## src/rtl/traffic_lamp_monitor_if.sv

```systemverilog
// Signal bundle between the intersection light controller side and traffic_lamp_monitor.
// master drives the lamp vector and fault clear; slave is the monitor itself.
interface traffic_lamp_monitor_if;
    logic [5:0]  lamps;
    logic        clear_fault;
    logic [2:0]  phase;
    logic        phase_valid;
    logic [7:0]  dwell;
    logic        locked;
    logic        fault;
    logic [2:0]  fault_code;
    logic        cycle_done;
    logic [15:0] cycle_count;

    modport master (
        output lamps, clear_fault,
        input  phase, phase_valid, dwell, locked, fault, fault_code, cycle_done, cycle_count
    );

    modport slave (
        input  lamps, clear_fault,
        output phase, phase_valid, dwell, locked, fault, fault_code, cycle_done, cycle_count
    );
endinterface

```

## src/rtl/traffic_lamp_monitor.sv

```systemverilog
// Cycle-accurate checker for the 6-bit intersection lamp vector: phase decode, dwell, sticky fault.
// Optional macro TRAFFIC_LAMP_MON_MIN_DWELL_EN compiles in the minimum-dwell (code 3) check.
module traffic_lamp_monitor #(
    parameter int MIN_GREEN  = 4,
    parameter int MIN_YELLOW = 3,
    parameter int MIN_ALLRED = 3,
    parameter int MAX_DWELL  = 64
) (
    input  logic                  clk,
    input  logic                  rst_n,
    traffic_lamp_monitor_if.slave bus
);

    localparam logic [5:0] PAT_P0 = 6'b100001;
    localparam logic [5:0] PAT_P1 = 6'b010001;
    localparam logic [5:0] PAT_P2 = 6'b001001;
    localparam logic [5:0] PAT_P3 = 6'b001100;
    localparam logic [5:0] PAT_P4 = 6'b001010;

    localparam logic [2:0] PH_A_GREEN  = 3'd0;
    localparam logic [2:0] PH_A_YELLOW = 3'd1;
    localparam logic [2:0] PH_ALL_RED  = 3'd2;
    localparam logic [2:0] PH_B_GREEN  = 3'd3;
    localparam logic [2:0] PH_B_YELLOW = 3'd4;
    localparam logic [2:0] PH_NONE     = 3'd7;

    localparam logic [1:0] ST_SYNC   = 2'd0;
    localparam logic [1:0] ST_LOCKED = 2'd1;
    localparam logic [1:0] ST_FAULT  = 2'd2;

    localparam logic [2:0] CODE_NONE       = 3'd0;
    localparam logic [2:0] CODE_PATTERN    = 3'd1;
    localparam logic [2:0] CODE_TRANSITION = 3'd2;
    localparam logic [2:0] CODE_SHORT      = 3'd3;
    localparam logic [2:0] CODE_TIMEOUT    = 3'd4;

    localparam logic [7:0] MAX_LIM = 8'(MAX_DWELL);

    logic [5:0]  lamps_q;
    logic [1:0]  state;
    logic        served_a;
    logic [7:0]  dwell_q;
    logic [2:0]  fault_code_q;
    logic        cycle_done_q;
    logic [15:0] cycle_count_q;

    logic [2:0] in_phase;
    logic [2:0] held_phase;
    logic       in_legal;
    logic       change;
    logic       step_ok;
    logic       too_short;
    logic [2:0] viol_code;

    function automatic logic [2:0] decode(input logic [5:0] v);
        case (v)
            PAT_P0:  decode = PH_A_GREEN;
            PAT_P1:  decode = PH_A_YELLOW;
            PAT_P2:  decode = PH_ALL_RED;
            PAT_P3:  decode = PH_B_GREEN;
            PAT_P4:  decode = PH_B_YELLOW;
            default: decode = PH_NONE;
        endcase
    endfunction

    assign in_phase   = decode(bus.lamps);
    assign held_phase = decode(lamps_q);
    assign in_legal   = (in_phase != PH_NONE);
    assign change     = (bus.lamps != lamps_q);

    // The all-red exit direction depends on which road was served last.
    always_comb begin
        // NOTE: default first so every path assigns and no latch is inferred.
        step_ok = 1'b0;
        case (held_phase)
            PH_A_GREEN:  step_ok = (in_phase == PH_A_YELLOW);
            PH_A_YELLOW: step_ok = (in_phase == PH_ALL_RED);
            PH_ALL_RED:  step_ok = served_a ? (in_phase == PH_B_GREEN) : (in_phase == PH_A_GREEN);
            PH_B_GREEN:  step_ok = (in_phase == PH_B_YELLOW);
            PH_B_YELLOW: step_ok = (in_phase == PH_ALL_RED);
            default:     step_ok = 1'b0;
        endcase
    end

`ifdef TRAFFIC_LAMP_MON_MIN_DWELL_EN
    logic [7:0] min_lim;

    always_comb begin
        case (held_phase)
            PH_A_GREEN, PH_B_GREEN:   min_lim = 8'(MIN_GREEN);
            PH_A_YELLOW, PH_B_YELLOW: min_lim = 8'(MIN_YELLOW);
            default:                  min_lim = 8'(MIN_ALLRED);
        endcase
    end

    assign too_short = change && (dwell_q < min_lim);
`else
    assign too_short = 1'b0;
`endif

    // Priority order: pattern > transition > short dwell > timeout.
    always_comb begin
        viol_code = CODE_NONE;
        if (!in_legal)
            viol_code = CODE_PATTERN;
        else if (change && !step_ok)
            viol_code = CODE_TRANSITION;
        else if (too_short)
            viol_code = CODE_SHORT;
        else if (!change && (dwell_q == MAX_LIM))
            viol_code = CODE_TIMEOUT;
    end

    always_ff @(posedge clk) begin
        // NOTE: non-blocking assignments for all state so every register sees pre-edge values.
        if (!rst_n) begin
            lamps_q       <= 6'b000000;
            state         <= ST_SYNC;
            served_a      <= 1'b0;
            dwell_q       <= 8'd0;
            fault_code_q  <= CODE_NONE;
            cycle_done_q  <= 1'b0;
            cycle_count_q <= 16'd0;
        end else begin
            lamps_q      <= bus.lamps;
            cycle_done_q <= 1'b0;

            if (change)
                dwell_q <= 8'd1;
            else if (dwell_q != 8'hFF)
                dwell_q <= dwell_q + 8'd1;

            if (change && (held_phase == PH_A_YELLOW) && (in_phase == PH_ALL_RED))
                served_a <= 1'b1;
            if (change && (held_phase == PH_B_YELLOW) && (in_phase == PH_ALL_RED))
                served_a <= 1'b0;

            if (bus.clear_fault) begin
                state        <= ST_SYNC;
                fault_code_q <= CODE_NONE;
            end else begin
                case (state)
                    ST_SYNC: begin
                        if (!in_legal) begin
                            state        <= ST_FAULT;
                            fault_code_q <= CODE_PATTERN;
                        end else if ((bus.lamps == PAT_P0) && (lamps_q != PAT_P0)) begin
                            state    <= ST_LOCKED;
                            served_a <= 1'b0;
                        end
                    end
                    ST_LOCKED: begin
                        if (viol_code != CODE_NONE) begin
                            state        <= ST_FAULT;
                            fault_code_q <= viol_code;
                        end else if (change && (held_phase == PH_ALL_RED) && (in_phase == PH_A_GREEN)) begin
                            cycle_done_q  <= 1'b1;
                            cycle_count_q <= cycle_count_q + 16'd1;
                        end
                    end
                    ST_FAULT: ;
                    default:  state <= ST_SYNC;
                endcase
            end
        end
    end

    assign bus.phase       = held_phase;
    assign bus.phase_valid = (held_phase != PH_NONE);
    assign bus.dwell       = dwell_q;
    assign bus.locked      = (state == ST_LOCKED);
    assign bus.fault       = (state == ST_FAULT);
    assign bus.fault_code  = fault_code_q;
    assign bus.cycle_done  = cycle_done_q;
    assign bus.cycle_count = cycle_count_q;

endmodule

```

## src/flat_wrapper.sv

```systemverilog
// flat-port wrapper written by rule: the top's interface ports become plain ports
module traffic_lamp_monitor_flat 
#(
    parameter int MIN_GREEN  = 4,
    parameter int MIN_YELLOW = 3,
    parameter int MIN_ALLRED = 3,
    parameter int MAX_DWELL  = 64
)
  (clk, rst_n, bus_lamps, bus_clear_fault, bus_phase, bus_phase_valid, bus_dwell, bus_locked, bus_fault, bus_fault_code, bus_cycle_done, bus_cycle_count);
  traffic_lamp_monitor_if bus_i ();
  input  logic clk;
  input  logic rst_n;
  input wire logic [$bits(bus_i.lamps)-1:0] bus_lamps;
  input wire logic [$bits(bus_i.clear_fault)-1:0] bus_clear_fault;
  output wire logic [$bits(bus_i.phase)-1:0] bus_phase;
  output wire logic [$bits(bus_i.phase_valid)-1:0] bus_phase_valid;
  output wire logic [$bits(bus_i.dwell)-1:0] bus_dwell;
  output wire logic [$bits(bus_i.locked)-1:0] bus_locked;
  output wire logic [$bits(bus_i.fault)-1:0] bus_fault;
  output wire logic [$bits(bus_i.fault_code)-1:0] bus_fault_code;
  output wire logic [$bits(bus_i.cycle_done)-1:0] bus_cycle_done;
  output wire logic [$bits(bus_i.cycle_count)-1:0] bus_cycle_count;
  assign bus_i.lamps = bus_lamps;
  assign bus_i.clear_fault = bus_clear_fault;
  assign bus_phase = bus_i.phase;
  assign bus_phase_valid = bus_i.phase_valid;
  assign bus_dwell = bus_i.dwell;
  assign bus_locked = bus_i.locked;
  assign bus_fault = bus_i.fault;
  assign bus_fault_code = bus_i.fault_code;
  assign bus_cycle_done = bus_i.cycle_done;
  assign bus_cycle_count = bus_i.cycle_count;
  traffic_lamp_monitor #(.MIN_GREEN(MIN_GREEN), .MIN_YELLOW(MIN_YELLOW), .MIN_ALLRED(MIN_ALLRED), .MAX_DWELL(MAX_DWELL)) u_core (.clk(clk), .rst_n(rst_n), .bus(bus_i));
endmodule
```

## config.mk

```make
export PLATFORM = ihp-sg13g2
export DESIGN_NAME = traffic_lamp_monitor_flat
export DESIGN_NICKNAME = d
export VERILOG_FILES = /design/src/rtl/traffic_lamp_monitor_if.sv /design/src/rtl/traffic_lamp_monitor.sv /design/src/flat_wrapper.sv
export SDC_FILE = /design/constraint.sdc
export NUM_CORES = 1
export LEC_CHECK = 0
export BUFFER_PORTS_ARGS = -buffer_cell sg13g2_buf_2
export CAP_MARGIN = 10
export CORE_MARGIN = 20
export CORE_UTILIZATION = 55
export CTS_BUF_LIST = sg13g2_buf_4
export CTS_CLUSTER_SIZE = 6
export DETAILED_ROUTE_END_ITERATION = 7
export PLACE_DENSITY_LB_ADDON = 0.1
export SLEW_MARGIN = 40
export SYNTH_ARGS = -nofsm -noshare
export SYNTH_HDL_FRONTEND = slang
export SYNTH_SLANG_ARGS = --single-unit
```

## constraint.sdc

```tcl
create_clock -name clk -period 2.4 [get_ports clk]
set_input_delay 0.36 -clock clk [delete_from_list [all_inputs] [get_ports clk]]
set_output_delay 0.36 -clock clk [all_outputs]
set_load 0.005 [all_outputs]
```

Word level (Yosys, flattened, before mapping)
Index checks and enable logic that the tools add are counted.
Word-level totals
  bits in latches: 0
  word-level logic and storage cells: 91
  bits in registers: 37
  bits in writable memories: 0
  output and inout port bits: 34
  memories kept: 0
  ROM bits: 0
  input bits: 9
Operators by class
  equality and inequality tests: 29
  muxes and demuxes: 23
  shift-type cells: 0
  $mul: 0
  $add $sub $neg: 2
  reduce and logical (&&, ||, !) cells: 24
  divide/modulo/power cells: 0
  bitwise operators: 5
  magnitude comparators: 0
Operator list (number)
  $eq A6 B4 Y1 const B: 6
  $pmux W3 S5: 2
  $add A16 B1 Y16 const B: 1
  $mux W3: 5
  $eq A3 B2 Y1 const B: 4
  $eq A6 B5 Y1 const B: 2
  $eq A6 B6 Y1 const B: 2
  $mux W1: 10
  $logic_and A1 B1 Y1: 9
  $ne A3 B3 Y1 const B: 3
  $add A8 B1 Y8 const B: 1
  $eq A8 B7 Y1 const B: 1
  $ne A8 B8 Y1 const B: 1
  $eq A3 B1 Y1 const B: 2
  $eq A3 B3 Y1 const B: 2
  $logic_not A3 Y1: 2
  $mux W2: 3
  $ne A6 B6 Y1: 1
  $ne A6 B6 Y1 const B: 1
  $pmux W2 S3: 1
  $pmux W3 S2: 1
  $reduce_and A3 Y1: 2
  $reduce_or A2 Y1: 3
  $not A1 Y1: 5
  11 further kinds: 13

Depth between registers and ports, before layout
Gate-level depths: netlist of run 1.
  word-level depth: 12
  gate-level depth with buffers: 9
  mapped depth without buffers: 6

Least setup slack after synthesis of run 1
OpenSTA, ideal clock, no wires.
  path type: input to register
  from: input port bus_lamps[1]
  to: register u_core.cycle_count_q[14] (netlist: u_core.bus.cycle_count[14])
  setup slack: 826 ps
  stages: 6
  buffers on the path: 0
  arrival: 1452 ps
  required time: 2278 ps
  library setup time: 122 ps
  cells stage by stage: nand2b_1 > nor3_1 > nand4_1 > or4_1 > nor3_1 > mux2_1
On the way
  cells in the longest elaborated chain, start to end: 12
  elaborated cells between the ends (all ways): 27
  those cells by class: eq/ne (11); mux (6); bitwise (1); reduce/logical (9)
Ends and longest elaborated chain
  start, declared: RTL line flat_wrapper.sv:13  | input wire logic [$bits(bus_i.lamps)-1:0] bus_lamps;
  $eq A6 B4 Y1 (tied with other cells): RTL line traffic_lamp_monitor.sv:56  | case (v)
  $pmux W3 S5: RTL line traffic_lamp_monitor.sv:56
  $eq A3 B2 Y1 / $logic_not A3 Y1 (equally long branches): RTL line traffic_lamp_monitor.sv:78, traffic_lamp_monitor.sv:156
  $mux W1: RTL line traffic_lamp_monitor.sv:78  | PH_ALL_RED: step_ok = served_a ? (in_phase == PH_B_GREEN) : (in_phase == PH_A_GREEN);
  $pmux W1 S4: RTL line traffic_lamp_monitor.sv:75  | case (held_phase)
  $logic_not A1 Y1: RTL line traffic_lamp_monitor.sv:106  | else if (change && !step_ok)
  $logic_and A1 B1 Y1: RTL line traffic_lamp_monitor.sv:106
  $mux W3: RTL line traffic_lamp_monitor.sv:106
  $mux W3: RTL line traffic_lamp_monitor.sv:104  | if (!in_legal)
  $reduce_bool A3 Y1: RTL line traffic_lamp_monitor.sv:153  | if (viol_code != CODE_NONE) begin
  $not A1 Y1 (no line)
  $reduce_and A4 Y1 (no line) (*)
  end signal, assigned: RTL line traffic_lamp_monitor.sv:158  | cycle_count_q <= cycle_count_q + 16'd1;
  end, declared: RTL line traffic_lamp_monitor.sv:45  | logic [15:0] cycle_count_q;
Mark *: on every way between the ends. The rest lies on a longest branch, timed or not.
A chain may end at the register's enable or synchronous reset.

Worst setup path in the final report of run 1
  from: register u_core.lamps_q[2]
  to: register u_core.cycle_count_q[14] (netlist: u_core.bus.cycle_count[14])
On the way
  cells in the longest elaborated chain, start to end: 12
  elaborated cells between the ends (all ways): 26
  those cells by class: eq/ne (10); mux (5); bitwise (1); reduce/logical (10)
Ends and longest elaborated chain
  start, declared: RTL line traffic_lamp_monitor.sv:39  | logic [5:0] lamps_q;
  start signal, assigned: RTL line traffic_lamp_monitor.sv:125  | lamps_q <= bus.lamps;
  $eq A6 B4 Y1 (tied with other cells): RTL line traffic_lamp_monitor.sv:56
  $pmux W3 S5: RTL line traffic_lamp_monitor.sv:56
  $eq A3 B3 Y1 / $eq A3 B1 Y1 (equally long branches): RTL line traffic_lamp_monitor.sv:75
  $reduce_or A2 Y1 (no line)
  $pmux W1 S4: RTL line traffic_lamp_monitor.sv:75
  $logic_not A1 Y1: RTL line traffic_lamp_monitor.sv:106
  $logic_and A1 B1 Y1: RTL line traffic_lamp_monitor.sv:106
  $mux W3: RTL line traffic_lamp_monitor.sv:106
  $mux W3: RTL line traffic_lamp_monitor.sv:104
  $reduce_bool A3 Y1: RTL line traffic_lamp_monitor.sv:153
  $not A1 Y1 (no line)
  $reduce_and A4 Y1 (no line) (*)
Marked as above.

==> results of run 1 <==
## registers in the layout (all words and copies together), names as in the netlist
register,count
u_core.bus.dwell,8
u_core.bus.cycle_count,16
u_core.bus.cycle_done,1
u_core.state,2
u_core.served_a,1
u_core.bus.fault_code,3
u_core.lamps_q,6
## layout make-up
type                       count  area share, %
multi-input combinational    207           43.5
clock buffer                   9           2.65
clock inverter                 3          0.331
tie                           37           5.44
inverter                      19           2.10
sequential                    37           36.7
timing repair buffer          52           9.23
## path summary, 6_finish.rpt
check,from,slack [ns],to,depth (start not counted)
worst min-delay path,bus_clear_fault,0.28,u_core.bus.fault_code[2],2
worst max register to register,u_core.lamps_q[2],0.58,u_core.bus.cycle_count[14],6
worst min register to register,u_core.bus.fault_code[2],0.32,u_core.bus.fault_code[2],2
worst max-delay path,u_core.lamps_q[2],0.58,u_core.bus.cycle_count[14],6
## layer usage
layer	wire, um	GRT usage (%)	up-vias	share of wire (%)
Metal1	-	-	1106	-
Metal2	4140	16.9	854	55
Metal3	3250	10.5	42	43
Metal4	175	0.266	0	2.3
Metal5	0	0	-	0
## critical path, stage by stage, from the launching register on
cell and delay, ns:
dfrbpq_1 0.24, or2_1 0.19, nor4_2 0.21, nand4_1 0.39
or4_1 0.36, nor3_1 0.13, mux2_1 0.18
## report_power, final
| group | switching (mW) | internal, mW |
|---|---|---|
| registers | 0.00689 | 0.840 |
| logic | 0.0486 | 0.0287 |
| clock network | 0.136 | 0.141 |
| total | 0.192 | 1.01 |
## synthesized netlist by cell type, drive strengths merged, types with 2 or more instances
cell / count
a21o: 3
a21oi: 5
a22oi: 3
and2: 18
and4: 3
buf: 11
dfrbpq: 37
inv: 19
mux2: 16
nand2: 14
nand2b: 10
nand3: 5
nand3b: 2
nand4: 6
nor2: 38
nor2b: 4
nor3: 19
nor4: 19
o21ai: 15
or2: 9
or3: 2
xnor2: 2
xor2: 11
## cell families (layout without fill, tap and decap cells)
kind of cell	count (synthesis)	count (layout)
and+or+nand+nor	151	151
DFF	37	37
buffers and inverters	30	83
AOI/OAI and AO/OA	27	27
muxes	16	16
xor gates and xnor gates	13	13
other	1	37
## metrics by stage
step                      instance area [um2]  hold WS (ns)  setup WS, ns  power (mW)
after floorplan                          4440         0.274         0.826       0.909
after global placement                   4790         0.279         0.518       0.930
after detailed placement                 4790         0.289         0.443       0.932
after CTS                                4930         0.267         0.606        1.21
after global routing                     4930         0.255         0.457        1.24
final                                    4930         0.278         0.580        1.20
==> flow_summary_export.csv, run 1 <==
group,metric,value,unit
yosys,yosysSeqAreaShare,43.3,%
hold_path,hp-class,"in -> reg",
setup_path,arrival,1.93,ns
setup_path,critPathRequiredTime,2.51,ns
timing,setup_violations,0,
timing,min_period_over_period,75.8,%
setup_path,start_kind,"flip-flop",
final_layout,final_core_util,68.3,%
routing,first_pass_iters,4,
floorplanning,io_pins,43,
yosys,synth.mux.area_fraction,6.94,%
setup_path,cp_max_fo,7,
flow_run,drv_cap,0,
yosys,syn_area,4180,um2
routing,drt-vias-per-instance,5.50,
clock_tree,cts_setup_buffers,0,
clock_tree,h-tree-depth,3,
yosys,synth_top_area_share,43.3,%
routing,ant_nets,0,
floorplanning,die_h,127,um
yosys,synth_area_per_cell,15.2,um2
timing,max_freq,0.549,GHz
yosys,ys_top_cells_by_area,"dfrbpq_1, mux2_1, nor2_1",
timing,tns,0,ns
floorplanning,core,7220,um2
timing,drv_fanout,0,
yosys,ys_types,32,
clock_tree,cts_resized,0,
final_layout,final_common_cell,"buf_2",
clock_tree,ctsHoldBuffers,0,
yosys,synth_xor_area_share,4.51,%
yosys,syn_inst,275,
yosys,synthSimpleGateAreaFrac,33.5,%
routing,drtIter0Drc,95,
clock_tree,cts_tree,"done",
final_layout,fin_cells,364,
routing,routed-via-count,2002,
clock_tree,clock-sinks,37,
setup_path,criticalPathCategory,"reg -> reg",
clock_tree,clockBufferDepth,2,
final_layout,drive_above_1_share,15.7,%
clock_tree,path_clk_slew,0.04,ns
global_routing,grt_max_degree,9,
global_routing,grt.overflow.total,0,
final_layout,seqCellArea,1810,um2
global_routing,grt_pass1_wl,12400,um
power_and_ir_drop,power.density,244,nW/um2
floorplanning,die_area,16200,um2
yosys,synth_seq_cells,37,
timing,period_minus_slack,1.82,ns
routing,wire_per_inst,20.8,um
power_and_ir_drop,ir_drop,1.92,mV
timing,skew,0.00449,ns
timing,worstMarginPinSlew,0.374,ns
clock_tree,cts_buffers,9,
floorplanning,rows,22,
yosys,yosysWarningCount,1,
clock_tree,clock-root-buffer,"buf_4",
placement,dp.cells,352,
placement,numPortBuffers,42,
timing,maxSlewViolCount,0,
global_routing,track_usage,6.70,%
placement,finalWeightedCongestion,0.505,
final_layout,area_growth,18.0,%
final_layout,fillers,380,
setup_path,critPathCaptureType,"flip-flop",
power_and_ir_drop,leakagePower,160,nW
yosys,synth_area_leader_cell,"dfrbpq_1",
global_routing,antenna_found_initial,0,
floorplanning,initial_core_util,57.9,%
floorplanning,dieWidth,127,um
yosys,synth_ff_type,"dfrbpq_1",
outcome,status,"completed",
floorplanning,tap_cells,0,
final_layout,nets,372,
final_layout,n_antenna_cell,0,
timing,rsz0062_at_grt,"false",
placement,dpl.hpwl,6040,um
yosys,synth_compound_area_share,6.37,%
clock_tree,clock_latency,0.22,ns
final_layout,multiInputGateArea,2150,um2
yosys,synth_comb_area_leader,"simple AND/OR/NAND/NOR gates",
timing,hold_viol,0,
routing,routed_wl,7560,um
global_routing,grt_pass1_vias,2153,
routing,remaining_drc_errors,0,
timing,slew-limit-headroom,85.1,%
final_layout,layout_common_cells,"buf_2, nor2_1, dfrbpq_1, tiehi, inv_1",
Power figures use the tool's default switching activity.
==> run 2: changes to the inputs <==
- clock period: 2.4 -> 1.7 ns (I/O delays scaled with it)
==> run 2 against run 1 <==
Via count rose by 5.3%. Worst setup slack worse by 0.47 ns. Sequential share of layout area shrank 0.91 points. Critical path type unchanged.
==> flow_summary_export.csv, run 2 (synthesis gave the netlist of run 1 again) <==
group,metric,value,unit
outcome,status,"completed",
setup_path,critPathRequiredTime,1.81,ns
placement,dpl.hpwl,6260,um
setup_path,max_stage_delay,0.25,ns
placement,finalWeightedCongestion,0.491,
timing,tns,0,ns
final_layout,design_area,5060,um2
placement,place_ws,-0.0459,ns
timing,period_minus_slack,1.59,ns
floorplanning,die_h,127,um
timing,slew-limit-headroom,88.7,%
power_and_ir_drop,leakagePower,152,nW
clock_tree,clock-sinks,37,
setup_path,worstPathCellList,"nand2b_1 -> nor3_1 -> o21ai_1 -> and4_1 -> buf_1 -> nor3_1 -> mux2_1",
timing,drv_fanout,0,
timing,whs,0.172,ns
floorplanning,initial_core_util,57.9,%
floorplanning,core,7220,um2
setup_path,start_kind,"flip-flop",
routing,wire_per_inst,21.3,um
routing,drtIter0Drc,114,
setup_path,path_delay_family,"simple AND/OR/NAND/NOR gates",
floorplanning,io_pins,43,
setup_path,criticalPathCategory,"reg -> reg",
routing,routed_wl,8000,um
routing,ant_nets,0,
floorplanning,tap_cells,0,
clock_tree,path_clk_slew,0.04,ns
routing,remaining_drc_errors,0,
final_layout,drive_above_1_share,16.8,%
clock_tree,clock_latency,0.22,ns
timing,rsz0062_at_grt,"false",
final_layout,final_common_cell,"buf_2",
flow_run,drv_cap,0,
final_layout,n_antenna_cell,0,
final_layout,largest_register_ffs,16,
timing,min_period_over_period,93.4,%
final_layout,fin_cells,376,
placement,numPortBuffers,42,
timing,timing.final.ws_setup,0.113,ns
floorplanning,dieWidth,127,um
timing,worstMarginPinSlew,0.283,ns
floorplanning,die_area,16200,um2
timing,max_freq,0.630,GHz
routing,routed-via-count,2109,
routing,first_pass_iters,4,
clock_tree,cts_buffers,9,
power_and_ir_drop,power.density,339,nW/um2
placement,placed_area,4880,um2
global_routing,antenna_found_initial,0,
clock_tree,h-tree-depth,3,
final_layout,nets,384,
setup_path,arrival,1.69,ns
power_and_ir_drop,p_total,1.71,mW
clock_tree,cts_tree,"done",
global_routing,grt.overflow.total,0,
floorplanning,rows,22,
timing,setup_violations,0,
power_and_ir_drop,ir_drop,3.27,mV
final_layout,final_core_util,70.0,%
global_routing,grt_max_degree,9,
routing,drt-vias-per-instance,5.61,
setup_path,path_buf_inv,1,
setup_path,crit_path_frequent_cell,"nor3_1",
clock_tree,cts_setup_buffers,0,
global_routing,grt_pass1_wl,12800,um
placement,dp.cells,364,
setup_path,critPathCaptureType,"flip-flop",
timing,skew,0.00640,ns
setup_path,cpMaxStageDelayCell,"dfrbpq_1",
hold_path,hp-class,"in -> reg",
clock_tree,clock-root-buffer,"buf_4",
global_routing,track_usage,7.02,%
final_layout,layout_common_cells,"buf_2, nor2_1, dfrbpq_1, tiehi, inv_1",
clock_tree,clockBufferDepth,2,
final_layout,area_growth,21.0,%
timing,hold_viol,0,
timing,maxSlewViolCount,0,
setup_path,cp_max_fo,8,
final_layout,fillers,382,
global_routing,grt_pass1_vias,2102,
## run 2: power breakdown
| part | switching [mW] | total, mW | internal [mW] |
|---|---|---|---|
| Sequential | 0.00999 | 1.20 | 1.19 |
| Combinational | 0.0708 | 0.114 | 0.0433 |
| Clock | 0.204 | 0.404 | 0.199 |
| Total | 0.285 | 1.71 | 1.43 |
## run 2: final timing paths
kind / depth (start not counted) / start / slack (ns) / to
worst min register to register: 2 / u_core.bus.fault_code[2] / 0.29 / u_core.bus.fault_code[2]
worst max-delay path: 7 / u_core.lamps_q[4] / 0.11 / u_core.bus.cycle_count[2]
worst max register to register: 7 / u_core.lamps_q[4] / 0.11 / u_core.bus.cycle_count[2]
worst min-delay path: 2 / bus_clear_fault / 0.17 / u_core.bus.fault_code[2]
## run 2: cell type report
class	instances	area (um2)	share of cell area (%)
Sequential cell	37	1810	35.8
Tie cell	37	269	5.31
Timing Repair Buffer	64	548	10.8
Inverter	19	103	2.04
Clock inverter	3	16.3	0.323
Multi-Input combinational cell	207	2180	43.1
Clock buffer	9	131	2.58
## run 2: layer usage
layer	track usage (%)	wire length, um	vias to the layer above
Metal3	10.8	3480	31
Metal1	-	-	1140
Metal2	18.2	4420	938
Metal5	0	0	-
Metal4	0	102	0
## run 2: worst reg2reg max path: cells and delay by family, from the launching register on
kind	cells	stage delay, ns
buffers and inverters	1	0.15
DFF	1	0.25
and+or+nand+nor	4	0.74
muxes	1	0.20
AOI/OAI and AO/OA	1	0.13
## run 2: repair_timing
| item | CTS | global route |
|---|---|---|
| gates resized for setup | 0 | 5 |
| hold buffers | 0 | 0 |
| endpoints found under the setup margin | 0 | 9 |
==> run 3: changes to the inputs <==
- CORE_UTILIZATION: 55 -> 48
- CTS_BUF_LIST: sg13g2_buf_4 -> sg13g2_buf_4 sg13g2_buf_8 sg13g2_buf_16
==> run 3 against run 2 <==
Sequential power is essentially flat. Global-route usage shrank 0.73 points. Cell count grew 0.53%. Count of clock-buffer cells in the layout did not move. Hold slack improved by 0.0091 ns. Largest cell class unchanged. Register-to-register slack worse by 0.04 ns. Sequential share of layout area grew 0.064 points. Non-clock buffer count rose by 2. Combinational power hardly changed. Clock skew decreased by 0.0020 ns.
==> flow_summary_export.csv, run 3 (synthesis gave the netlist of run 1 again) <==
group,metric,value,unit
global_routing,track_usage,6.29,%
routing,routed-via-count,2073,
timing,drv_fanout,0,
timing,max_freq,0.616,GHz
routing,routed_wl,7820,um
setup_path,worstReg2RegStart,"u_core.lamps_q[2]",
clock_tree,path_clk_slew,0.04,ns
floorplanning,initial_core_util,51.7,%
timing,maxSlewViolCount,0,
setup_path,cpMaxStageDelayCell,"dfrbpq_1",
setup_path,criticalPathCategory,"reg -> reg",
power_and_ir_drop,leakagePower,207,nW
power_and_ir_drop,power.density,338,nW/um2
placement,dpl.hpwl,6190,um
floorplanning,core,8100,um2
routing,first_pass_iters,4,
final_layout,fillers,452,
flow_run,drv_cap,0,
clock_tree,clockBufferDepth,2,
setup_path,worst-path-stages,7,
timing,rsz0062_at_grt,"true",
floorplanning,rows,23,
floorplanning,io_pins,43,
placement,numPortBuffers,42,
setup_path,worstPathCellList,"or2_1 -> nor4_2 -> nand4_1 -> buf_1 -> buf_1 -> nor4_1 -> mux2_1",
final_layout,final_common_cell,"buf_2",
setup_path,cp_max_fo,8,
clock_tree,clock-root-buffer,"buf_4",
routing,remaining_drc_errors,0,
global_routing,grt_pass1_wl,12700,um
timing,slew-limit-headroom,87.6,%
setup_path,arrival,1.73,ns
timing,skew,0.00443,ns
clock_tree,clock_latency,0.22,ns
timing,period_minus_slack,1.62,ns
clock_tree,cts_tree,"done",
timing,tns,0,ns
final_layout,n_antenna_cell,0,
final_layout,nets,386,
routing,drt-vias-per-instance,5.48,
placement,placed_area,4880,um2
placement,finalWeightedCongestion,0.506,
placement,dp.cells,365,
setup_path,critPathRequiredTime,1.81,ns
hold_path,hp-class,"in -> reg",
final_layout,drive_above_1_share,15.9,%
timing,hold_viol,0,
power_and_ir_drop,ir_drop,3.26,mV
timing,min_period_over_period,95.6,%
hold_path,hold_path_depth,2,
final_layout,fin_cells,378,
setup_path,max_stage_delay,0.25,ns
floorplanning,die_area,17800,um2
setup_path,crit_path_frequent_cell,"buf_1",
global_routing,grt_max_degree,9,
final_layout,design_area,5050,um2
clock_tree,clock-sinks,37,
floorplanning,dieWidth,133,um
final_layout,final_core_util,62.4,%
routing,ant_nets,0,
setup_path,crit_path_start,"u_core.lamps_q[2]",
timing,setup_violations,0,
hold_path,hold_start,"bus_clear_fault",
clock_tree,h-tree-depth,3,
setup_path,rr_worst_depth,7,
global_routing,grt_pass1_vias,2166,
timing,worstMarginPinSlew,0.310,ns
final_layout,largest_register_ffs,16,
floorplanning,tap_cells,0,
setup_path,critPathCaptureType,"flip-flop",
final_layout,area_growth,20.7,%
clock_tree,cts_buffers,9,
setup_path,path_delay_family,"simple AND/OR/NAND/NOR gates",
final_layout,layout_common_cells,"buf_2, nor2_1, dfrbpq_1, tiehi, inv_1",
setup_path,start_kind,"flip-flop",
routing,drtIter0Drc,83,
global_routing,grt.overflow.total,0,
timing,whs,0.181,ns
floorplanning,die_h,133,um
global_routing,antenna_found_initial,0,
outcome,status,"completed",
setup_path,path_buf_inv,2,
routing,wire_per_inst,20.7,um
-- run 3: through the flow --
step	setup WS (ns)	total power, mW
2_1_floorplan	0.231	1.28
3_3_place_gp	0.0377	1.32
3_5_place_dp	0.0241	1.32
4_1_cts	0.0712	1.72
5_1_grt	-0.0216	1.77
6_report	0.0756	1.71
-- run 3: worst reg2reg max path: cells and delay by family, from the launching register on --
kind,cells,stage delay (ns)
muxes,1,0.20
DFF,1,0.25
and+or+nand+nor,4,0.75
buffers and inverters,2,0.32
-- run 3: timing repair --
item | in CTS | in global routing
endpoints found under the setup margin | 0 | 3
setup buffers | 0 | 1
hold buffers | 0 | 0
resized for setup | 0 | 1
-- run 3: worst paths after layout --
check / endpoint / slack, ns
worst max-delay path: u_core.bus.cycle_count[6] / 0.08
worst min-delay path: u_core.bus.fault_code[2] / 0.18
worst max register to register: u_core.bus.cycle_count[6] / 0.08
worst min register to register: u_core.bus.fault_code[2] / 0.29
-- run 3: report_power, final --
group	internal (mW)	total, mW	switching (mW)
clock network	0.199	0.398	0.199
registers	1.19	1.20	0.00966
logic	0.0436	0.112	0.0679
total	1.43	1.71	0.277
-- run 3: layer usage --
layer	track usage, %	routed length [um]	part of all wire, %	up-vias
Metal3	10.4	3520	45	24
Metal1	-	-	-	1140
Metal5	0	0	0	-
Metal4	0	148	1.9	0
Metal2	15.3	4150	53	909
-- run 3: cell type report --
| type | count | area (um2) | share of cell area, % |
|---|---|---|---|
| Sequential cell | 37 | 1810 | 35.9 |
| Clock buffer | 9 | 131 | 2.59 |
| Timing Repair Buffer | 66 | 561 | 11.1 |
| Tie cell | 37 | 269 | 5.32 |
| Multi-Input combinational cell | 207 | 2160 | 42.7 |
| Clock inverter | 3 | 16.3 | 0.323 |
| Inverter | 19 | 103 | 2.05 |
